## src/rtl/modulator_pam_pkg.sv

```systemverilog
// Shared definitions for the PAM-4 modulator.
//   state_e       : top-level FSM states
//   sym_level     : 2-bit symbol to DAC level (L1 = L3/3, L3 = full scale)
//   params_legal  : elaboration-time sanity check of the block parameters
package modulator_pam_pkg;

  typedef enum logic [1:0] {StIdle, StFetch, StLoad, StRun} state_e;

  // Level is returned 32 bits wide; callers take the low `width` bits.
  function automatic logic [31:0] sym_level(input logic [1:0] sym, input int unsigned width);
    logic [31:0] l3;
    logic [31:0] l1;
    l3 = (32'd1 << width) - 32'd1;
    l1 = l3 / 32'd3;
    case (sym)
      2'b00:   sym_level = 32'd0;
      2'b01:   sym_level = l1;
      2'b10:   sym_level = l1 << 1;
      default: sym_level = l3;
    endcase
  endfunction

  // Symbol period must hold a whole frame plus the prefetch/capture slack.
  function automatic bit params_legal(input int unsigned sym_period,
                                      input int unsigned code_bits,
                                      input int unsigned frame_bits);
    params_legal = (code_bits >= 1) && (code_bits <= 31) && (frame_bits >= code_bits) &&
                   (sym_period >= 2 * frame_bits + 4);
  endfunction

endpackage

```

## src/rtl/modulator_pam_dac_serializer.sv

```systemverilog
// Serial DAC frame generator.
//   clk, rst : clock, async active-low reset
//   start    : one-cycle pulse, loads word; frame begins on the next cycle
//   word     : frame word, sent MSB first
//   pwm      : serial data, each bit held for one bclk period (2 clk)
//   nsync    : frame sync, low for 2*FrameBits cycles
//   bclk     : clk/2 during the frame (high on even cycles), idle high
module modulator_pam_dac_serializer #(
  parameter int unsigned FrameBits = 16
) (
  input  logic                 clk,
  input  logic                 rst,
  input  logic                 start,
  input  logic [FrameBits-1:0] word,
  output logic                 pwm,
  output logic                 nsync,
  output logic                 bclk
);

  localparam int unsigned CntW = $clog2(2 * FrameBits);
  localparam logic [CntW-1:0] CntLast = CntW'(2 * FrameBits - 1);

  logic [CntW-1:0]      cnt_q;
  logic                 active_q;
  logic [FrameBits-1:0] sh_q;
  logic                 nsync_q;
  logic                 bclk_q;

  always_ff @(posedge clk or negedge rst) begin
    if (!rst) begin
      cnt_q    <= '0;
      active_q <= 1'b0;
      sh_q     <= '0;
      nsync_q  <= 1'b1;
      bclk_q   <= 1'b1;
    end else if (start) begin
      cnt_q    <= '0;
      active_q <= 1'b1;
      sh_q     <= word;
      nsync_q  <= 1'b0;
      bclk_q   <= 1'b1;
    end else if (active_q) begin
      // Shift after the bclk-low cycle; after the last bit the register is all zero,
      // which leaves pwm low between frames.
      if (cnt_q[0]) sh_q <= sh_q << 1;
      if (cnt_q == CntLast) begin
        cnt_q    <= '0;
        active_q <= 1'b0;
        nsync_q  <= 1'b1;
        bclk_q   <= 1'b1;
      end else begin
        cnt_q  <= cnt_q + 1'b1;
        bclk_q <= cnt_q[0];
      end
    end
  end

  assign pwm   = sh_q[FrameBits-1];
  assign nsync = nsync_q;
  assign bclk  = bclk_q;

endmodule

```

## src/rtl/modulator_pam.sv

```systemverilog
// Baseband PAM-4 modulator: fetches bytes from a FIFO, sends four 2-bit symbols per byte
// (bits 7:6 first), one serial DAC frame per symbol period.
//   clk, rst  : clock, async active-low reset
//   enable    : run enable
//   sample    : FIFO read data, valid the cycle after read
//   empty     : FIFO empty flag
//   read      : FIFO read strobe
//   pwm       : DAC serial data
//   nsync     : DAC frame sync, active low
//   bclk      : DAC bit clock
//   symb_clk  : symbol-rate strobe, high for the first half of each symbol in RUN
module modulator_pam
  import modulator_pam_pkg::*;
#(
  parameter int unsigned PARAMETER01 = 1200,
  parameter int unsigned PARAMETER02 = 12,
  parameter int unsigned PARAMETER03 = 16
) (
  input  logic       clk,
  input  logic       rst,
  input  logic       enable,
  input  logic [7:0] sample,
  input  logic       empty,
  output logic       read,
  output logic       pwm,
  output logic       nsync,
  output logic       bclk,
  output logic       symb_clk
);

  if (!params_legal(PARAMETER01, PARAMETER02, PARAMETER03)) begin : g_param_check
    $error("modulator_pam: illegal parameter combination");
  end

  localparam int unsigned ScW = $clog2(PARAMETER01);
  localparam logic [ScW-1:0] ScLast     = ScW'(PARAMETER01 - 1);
  localparam logic [ScW-1:0] ScCapture  = ScW'(PARAMETER01 - 2);
  localparam logic [ScW-1:0] ScPrefetch = ScW'(PARAMETER01 - 3);
  localparam logic [ScW-1:0] ScHalf     = ScW'(PARAMETER01 / 2);

  localparam logic [PARAMETER02-1:0] Lvl0 = PARAMETER02'(sym_level(2'd0, PARAMETER02));
  localparam logic [PARAMETER02-1:0] Lvl1 = PARAMETER02'(sym_level(2'd1, PARAMETER02));
  localparam logic [PARAMETER02-1:0] Lvl2 = PARAMETER02'(sym_level(2'd2, PARAMETER02));
  localparam logic [PARAMETER02-1:0] Lvl3 = PARAMETER02'(sym_level(2'd3, PARAMETER02));

  state_e           state_q;
  logic [ScW-1:0]   sc_q;
  logic [1:0]       si_q;
  logic [7:0]       byte_q;
  logic             pf_q;    // next byte already read at the prefetch point

  logic             sym_end;
  logic             prefetch;
  logic             cont;
  logic             start;
  logic [1:0]       nsi;
  logic [1:0]       sym;
  logic [PARAMETER02-1:0] level;
  logic [PARAMETER03-1:0] word;

  assign sym_end  = (state_q == StRun) && (sc_q == ScLast);
  assign prefetch = (state_q == StRun) && (si_q == 2'd3) && (sc_q == ScPrefetch) &&
                    enable && !empty;
  assign cont     = enable && ((si_q != 2'd3) || pf_q);
  assign nsi      = si_q + 2'd1;

  assign read     = (state_q == StFetch) || prefetch;
  assign symb_clk = (state_q == StRun) && (sc_q < ScHalf);

  // The serializer is started one cycle ahead of sc=0 so its registered outputs line
  // up with the symbol. On the first symbol the byte is still on the FIFO bus.
  always_comb begin
    start = 1'b0;
    sym   = 2'b00;
    if (state_q == StLoad) begin
      start = 1'b1;
      sym   = sample[7:6];
    end else if (sym_end && cont) begin
      start = 1'b1;
      case (nsi)
        2'd0:    sym = byte_q[7:6];
        2'd1:    sym = byte_q[5:4];
        2'd2:    sym = byte_q[3:2];
        default: sym = byte_q[1:0];
      endcase
    end
  end

  always_comb begin
    case (sym)
      2'b00:   level = Lvl0;
      2'b01:   level = Lvl1;
      2'b10:   level = Lvl2;
      default: level = Lvl3;
    endcase
    word = PARAMETER03'(level);
  end

  always_ff @(posedge clk or negedge rst) begin
    if (!rst) begin
      state_q <= StIdle;
      sc_q    <= '0;
      si_q    <= '0;
      byte_q  <= '0;
      pf_q    <= 1'b0;
    end else begin
      case (state_q)
        StIdle: begin
          if (enable && !empty) state_q <= StFetch;
        end
        StFetch: state_q <= StLoad;
        StLoad: begin
          byte_q  <= sample;
          sc_q    <= '0;
          si_q    <= '0;
          pf_q    <= 1'b0;
          state_q <= StRun;
        end
        StRun: begin
          if (prefetch) pf_q <= 1'b1;
          if (pf_q && (sc_q == ScCapture)) byte_q <= sample;
          if (sc_q == ScLast) begin
            sc_q <= '0;
            pf_q <= 1'b0;
            if (cont) begin
              si_q <= nsi;
            end else begin
              si_q    <= '0;
              state_q <= StIdle;
            end
          end else begin
            sc_q <= sc_q + 1'b1;
          end
        end
        default: state_q <= StIdle;
      endcase
    end
  end

  modulator_pam_dac_serializer #(
    .FrameBits(PARAMETER03)
  ) u_dac_serializer (
    .clk  (clk),
    .rst  (rst),
    .start(start),
    .word (word),
    .pwm  (pwm),
    .nsync(nsync),
    .bclk (bclk)
  );

endmodule

```

## config.mk

```make
export PLATFORM = asap7
export DESIGN_NAME = modulator_pam
export DESIGN_NICKNAME = d
export VERILOG_FILES = /design/src/rtl/modulator_pam_pkg.sv /design/src/rtl/modulator_pam_dac_serializer.sv /design/src/rtl/modulator_pam.sv
export SDC_FILE = /design/constraint.sdc
export NUM_CORES = 1
export LEC_CHECK = 0
export BUFFER_PORTS_ARGS = -buffer_cell BUFx3_ASAP7_75t_R
export CAP_MARGIN = 20
export CORE_UTILIZATION = 65
export CORNER = BC
export DETAILED_ROUTE_END_ITERATION = 7
export PLACE_DENSITY = 0.95
export SLEW_MARGIN = 25
export SYNTH_ARGS = -nofsm -noshare
export SYNTH_HDL_FRONTEND = slang
export SYNTH_SLANG_ARGS = --single-unit
export TNS_END_PERCENT = 100
```

## constraint.sdc

```tcl
# times in ps, capacitances in fF
create_clock -name clk -period 448 [get_ports clk]
set_input_delay 44.8 -clock clk [delete_from_list [all_inputs] [get_ports clk]]
set_output_delay 44.8 -clock clk [all_outputs]
set_load 3 [all_outputs]
```

==> summary.md, run 1 <==
| Metric | Value |
|---|---|
| Post-CTS Setup Inserts | `0` |
| Status | `finished, final reports clean` |
| Hold_ws | `between 10 and 15 ps` |
| Die height | `9.68 um` |
| Clk buf depth | `2` |
| ANT cells | `0` |
| Worst-Margin Slew | `around 120 ps` |
| Hold Vio Cnt, Final | `0` |
| Max VDD drop | `~4.4 mV` |
| TritonCTS clock tree | `built` |
| WHS Path Cells | `2` |
| Vias in the first global route | `between 2000 and 2500` |
| Worst skew pair latency | `around 42 ps` |
| Total wire length | `631 um` |
| Synth area leader | `DFFASRHQNx1` |
| Final period util | `a little over two thirds` |
| FF+latch count, synth | `48` |
| CP dominant cell by count | `OR4x1` |
| R2R cell count | `4` |
| Largest net degree at the start of global routing | `~50` |
| Headroom to the max-slew limit | `a little under two thirds` |
| Area Growth Syn to Fin | `11.2%` |
| Number of vias per cell | `7.18` |
| Slowest Stage Delay on Critical Path | `roughly 56 ps` |
| Synthesis Warnings | `1` |
| Routed Antenna Nets | `0` |
| Chip Width | `~9.7 um` |
| Commonest cells after routing, fill and taps aside | `DFFASRHQNx1 (48), TIEHIx1 (48), INVx1 (33)` |
| Post-CTS sizing | `0` |
| Core area | `between 50 and 60 um2` |
| DRC | `0` |
| Max-cap violations | `0` |
| Proportion of layout cells with a drive suffix above 1 | `around 21%` |
| CP arrival | `approximately 270 ps` |
| CTS buffer count | `5` |
| Syn Inst Count | `260` |
| Filler Cell Count | `between 200 and 300` |
| CP startpoint kind | `flip-flop` |
| Routed WL per cell | `1.70 um` |
| Critical path buffer and inverter count | `2` |
| Hold path endpoint | `byte_q[2]` |
| Reg-to-reg slack, setup | `around 170 ps` |
| Setup violators final | `0` |
| Seq/Total Area, Yosys | `47.4%` |
| Synth cell types | `32` |
| Min-delay src | `sample[2]` |
| Reg-to-reg endpoint | `u_dac_serializer.sh_q[5]` |
| Tmin final | `~310 ps` |
| Drt first pass iters | `4` |
| Crit path kind | `reg -> out` |
| Synth Area per Inst | `between 0.1 and 0.15 um2` |
| Share of the synthesized area in the top cell type | `roughly 47%` |
| Final GP Congestion | `around 0.54` |
| IO Port Bufs | `16` |
| CP Launch Point | `sc_q[8]` |
| Clk_skew | `4.93 ps` |
| Crit-path slowest cell | `DFFASRHQNx1` |
| Grt total ovfl | `0` |
| Worst path required time | `a little over 400 ps` |
| Hold_buf cts | `0` |
| CP Capture Type | `output port` |
| Power per Cell Area | `17000 nW/um2` |
| Num Clock Sinks | `48` |
| Aggregate global-route resource usage | `9.05%` |
| RSZ-0062 raised after global routing | `false` |
| Root Driver | `BUFx2` |
| First-pass GRT wire length | `approximately 1100 um` |
| Nets | `between 300 and 400` |
| Reg-to-Reg Start | `state_q[1]` |
| Reg clk slew, reported paths | `roughly 32 ps` |
| Top delay family on crit path | `simple AND/OR/NAND/NOR gates` |
| Fin Setup TNS | `0 ps` |
| Starting Density | `about two thirds` |
| Via count | `2663` |
| H-tree depth | `2` |
| Worst Hold Class | `in -> reg` |
| # rows | `28` |
| I/O pin count | `17` |
| Synth area leaders | `DFFASRHQNx1 (47%), AO21x1 (6.2%), OA211x2 (4.9%)` |
| CP max FO | `10` |
| Slew Limit Fails | `0` |
| Leak Pwr | `between 15 and 20 nW` |
| Post-Syn Area | `approximately 38 um2` |
| Crit path cell chain | `INVx1, OR4x1, OR4x1, OR5x1, OAI21x1, BUFx3` |
| First DRT Iteration DRCs | `72` |
| Fmax | `about 3200 MHz` |
| Die area | `approximately 94 um2` |
| Detailed Place HPWL | `~450 um` |
## how the worst max path moves through the flow
stage	slack, ps	endpoint	depth (start not counted)
after global placement	187	read	6
final	134	read	6
after detailed placement	183	u_dac_serializer.sh_q[5]	4
after CTS	136	read	6
after global routing	125	read	6
after floorplan	211	read	6
## per-layer routing
metal | up-vias | track usage, % | wire (um) | part of all wire (%)
M7 | - | 0 | 0 | 0
M6 | 0 | 0 | 0 | 0
M5 | 0 | 2.96 | 18 | 2.9
M4 | 17 | 2.52 | 61 | 9.7
M3 | 188 | 18.8 | 337 | 53
M2 | 1472 | 20.0 | 213 | 34
M1 | 986 | - | - | -
## worst register-to-register path, stage delays in order, from the launching register on
cell and delay [ps]:
DFFASRHQNx1 94, INVx1 52, NAND2x1 53, AND3x1 55, AOI22x1 16
## cells by family after synthesis
family | share of synthesized area (%)
AO/OA/AOI/OAI | 27.1
AND/OR/NAND/NOR | 17.0
flip-flops | 47.4
buffers and inverters | 7.10
XOR/XNOR | 1.25
other | 0.114
## registers in the layout (all words and copies together), names as in the netlist
register and count:
sc_q 11, u_dac_serializer.sh_q 16, pf_q 1, u_dac_serializer.nsync 1
si_q 2, u_dac_serializer.bclk 1, u_dac_serializer.active_q 1, byte_q 8
u_dac_serializer.cnt_q 5, state_q 2
## area by class of cell
| cell class | instances | area, um2 | area share [%] |
|---|---|---|---|
| flip-flops and latches | 48 | 18.2 | 42.6 |
| multi-input cells | 163 | 17.4 | 40.8 |
| clock inverters | 2 | 0.146 | 0.342 |
| inverters | 33 | 1.44 | 3.38 |
| clock buffers | 5 | 0.365 | 0.854 |
| well taps | 56 | 1.63 | 3.83 |
| tie cells | 48 | 2.10 | 4.92 |
| repair buffers | 16 | 1.40 | 3.28 |
## stage by stage
step | power, mW | worst slack [ps] | cell area [um2] | util, % | instances
floorplan | 0.629 | 211 | 40.4 | - | 307
global placement | 0.651 | 187 | 42.2 | 73.3 | 364
detailed placement | 0.658 | 183 | 42.2 | 73.3 | 364
CTS | 0.723 | 136 | 42.7 | 74.2 | 371
global route | 0.749 | 125 | 42.7 | 74.2 | 371
finish | 0.725 | 134 | 42.7 | 74.2 | 371
## where the power goes
| group | leakage [nW] | internal, mW | switching, mW |
|---|---|---|---|
| clock | 0.315 | 0.0178 | 0.0502 |
| combinational | 12.5 | 0.179 | 0.170 |
| sequential | 5.39 | 0.236 | 0.0713 |
## Yosys cell counts
master	number
TIEHIx1	1
NOR2x1	9
OA31x2	1
OR3x1	5
AOI22x1	9
OA211x2	16
AO21x1	27
BUFx4f	2
BUFx3	2
XNOR2x2	2
AND2x2	9
XOR2x2	1
AO22x1	4
AO221x1	6
OR2x2	4
AND4x1	3
AO32x1	1
INVx1	33
OR4x1	9
BUFx6f	1
NAND2x1	13
OA21x2	5
OAI21x1	15
AOI211x1	1
OR4x2	2
BUFx2	10
AOI21x1	4
AND3x1	10
DFFASRHQNx1	48
AO211x2	1
OR5x1	5
OR3x2	1
Note: power is estimated with default switching activity, not from simulation.
==> inputs of run 2 (changes only) <==
CORE_UTILIZATION = 61   (was 65)
PLACE_DENSITY = 0.91   (was 0.95)
clock period = 310 ps   (was 448 ps; I/O delays follow)
==> summary.md, run 2 (synthesis gave the netlist of run 1 again) <==
| Metric | Value |
|---|---|
| Die area | `98.6 um2 (was 93.8 um2)` |
| Power per Cell Area | `24900 nW/um2 (was 17000 nW/um2)` |
| Switching power | `0.428 mW (was 0.292 mW)` |
| Worst path required time | `279 ps (was 403 ps)` |
| Top flop regs | `u_dac_serializer.sh_q (16), sc_q (11), byte_q (8) (unchanged)` |
| Finished Layout Cells | `386 (was 371)` |
| Total wire length | `654 um (was 631 um)` |
| Vias in the first global route | `2463 (was 2393)` |
| Area Growth Syn to Fin | `14.8% (was 11.2%)` |
| First DRT Iteration DRCs | `60 (was 72)` |
| Proportion of layout cells with a drive suffix above 1 | `24.1% (was 20.6%)` |
| Fin Setup TNS | `0 ps (unchanged)` |
| Tmin final | `297 ps` |
| DRC | `0 (unchanged)` |
| Worst Setup Slack, final | `13.3 ps (was 134 ps)` |
| Routed WL per cell | `1.69 um (was 1.70 um)` |
| Switching share of power | `39.0% (was 40.3%)` |
| CP startpoint kind | `flip-flop (unchanged)` |
| CP Capture Type | `output port (unchanged)` |
| RSZ-0062 raised after global routing | `false (unchanged)` |
| Worst skew pair latency | `42 ps (about the same)` |
| Clk buf depth | `2 (unchanged)` |
| Starting Density | `62.2% (was 66.7%)` |
| Internal power | `0.668 mW (was 0.433 mW)` |
| Hold_ws | `6.57 ps (was 10.5 ps)` |
| Max VDD drop | `6.36 mV (was 4.40 mV)` |
| Root Driver | `BUFx2 (unchanged)` |
| ANT cells | `0 (unchanged)` |
| CP arrival | `266 ps (was 269 ps)` |
| Crit path kind | `reg -> out (unchanged)` |
| Aggregate global-route resource usage | `8.47% (was 9.05%)` |
| IO Port Bufs | `16 (unchanged)` |
| TritonCTS clock tree | `built (unchanged)` |
| Reg-to-reg slack, setup | `63 ps (was 173 ps)` |
| Slew Limit Fails | `0 (unchanged)` |
| Register share of total power | `38.6% (was 42.4%)` |
| Placed Cells | `369 (was 364)` |
| Final period util | `a little over nine tenths` |
| Number of vias per cell | `6.94 (was 7.18)` |
| CTS buffer count | `5 (unchanged)` |
| Largest register FFs | `16 (unchanged)` |
| Clock Power Share | `12.6% (was 9.4%)` |
| Drt first pass iters | `5 (was 4)` |
| Hold Vio Cnt, Final | `0 (unchanged)` |
| Largest net degree at the start of global routing | `49 (unchanged)` |
| Detailed Place HPWL | `461 um (was 455 um)` |
| Routed Antenna Nets | `0 (unchanged)` |
| Post-CTS Setup Inserts | `0 (unchanged)` |
| Worst-Margin Slew | `120 ps (was 116 ps)` |
| Leak Pwr | `19.3 nW (was 18.2 nW)` |
| First-pass GRT wire length | `1090 um (was 1060 um)` |
| Reg clk slew, reported paths | `32 ps (about the same)` |
| Grt total ovfl | `0 (unchanged)` |
| Chip Width | `9.93 um (was 9.68 um)` |
| Core area | `61.7 um2 (was 57.6 um2)` |
| Num Clock Sinks | `48 (unchanged)` |
| Status | `finished, final reports clean (unchanged)` |
| Headroom to the max-slew limit | `62.6% (was 63.9%)` |
| Via count | `2680 (was 2663)` |
| Setup violators final | `0 (unchanged)` |
| Worst slack at placement | `61.0 ps (was 183 ps)` |
| Final GP Congestion | `0.516 (was 0.543)` |
| Commonest cells after routing, fill and taps aside | `DFFASRHQNx1 (48), TIEHIx1 (48), INVx1 (33) (unchanged)` |
| Fmax | `~3400 MHz` |
| Nets | `339 (was 327)` |
| Largest Register | `u_dac_serializer.sh_q (unchanged)` |
| Logic pwr share | `48.8% (was 48.3%)` |
| Die height | `9.93 um (was 9.68 um)` |
| CP max FO | `10 (unchanged)` |
| Worst Hold Class | `in -> async (was in -> reg)` |
| Max-cap violations | `0 (unchanged)` |
| I/O pin count | `17 (unchanged)` |
| H-tree depth | `2 (unchanged)` |
| # rows | `29 (was 28)` |
| Clk_skew | `5.82 ps (was 4.93 ps)` |
==> run 2: cell types whose count changed in the layout (fill, tap and decap cells not counted) <==
cell	before	now
BUFx2	5	14
BUFx3	16	19
INVx3	2	0
BUFx12	0	1
BUFx8	0	1
INVx5	0	1
OR4x1	9	8
OR4x2	2	3
==> run 2: final timing paths <==
kind / from / end / depth (start not counted)
setup / recovery: sc_q[8] / read / 6
hold / removal: rst / sc_q[9] / 2
setup reg to reg: state_q[1] / u_dac_serializer.sh_q[7] / 4
hold reg to reg: u_dac_serializer.sh_q[1] / u_dac_serializer.sh_q[1] / 1
max in group asynchronous: rst / u_dac_serializer.bclk / 2
min in group clk: sample[5] / byte_q[5] / 3
==> run 2: timing repair <==
| action | 4_1_cts | 5_1_grt |
|---|---|---|
| hold buffers | 8 | 1 |
| resized for setup | 0 | 1 |
| endpoints found under the setup margin | 0 | 1 |
| hold endpoints to repair | 8 | 8 |
==> run 2: critical path, cell delays in order (launching register included) <==
cell and delay (ps):
DFFASRHQNx1 57, INVx1 17, OR4x1 35, OR4x2 45, OR5x1 42, OAI21x1 8, BUFx3 17
==> run 2: final cells by class <==
class / instances / area (um2)
Clock inverter: 1 / 0.102
Fill cell: 304 / 17.7
Sequential cell: 48 / 18.2
Tie cell: 48 / 2.10
Tap cell: 58 / 1.69
Multi-Input combinational cell: 163 / 17.4
Timing Repair Buffer: 28 / 2.32
Inverter: 33 / 1.44
Clock buffer: 7 / 0.773
==> run 2: per-layer routing <==
metal / share of wire, % / track usage [%] / up-vias / wire length, um
M6: 0 / 0 / 0 / 0
M2: 35 / 18.4 / 1493 / 227
M7: 0 / 0 / - / 0
M3: 53 / 18.3 / 164 / 348
M5: 2.1 / 2.11 / 0 / 14
M1: - / - / 1011 / -
M4: 9.8 / 2.32 / 12 / 64
==> run 2: power by group through the flow <==
| stage | Sequential, mW | Clock [mW] | Combinational, mW |
|---|---|---|---|
| after floorplan | 0.408 | 0 | 0.501 |
| final | 0.423 | 0.138 | 0.535 |
| after detailed placement | 0.429 | 0 | 0.530 |
| after global routing | 0.428 | 0.146 | 0.558 |
| after global placement | 0.427 | 0 | 0.522 |
| after CTS | 0.422 | 0.138 | 0.534 |
==> run 2: stage by stage <==
stage	area, um2	utilization (%)	power, mW
after floorplan	40.4	-	0.910
after CTS	44.0	71.2	1.09
after global routing	44.0	71.4	1.13
after global placement	42.5	68.8	0.949
after detailed placement	42.5	68.8	0.959
final	44.0	71.4	1.10
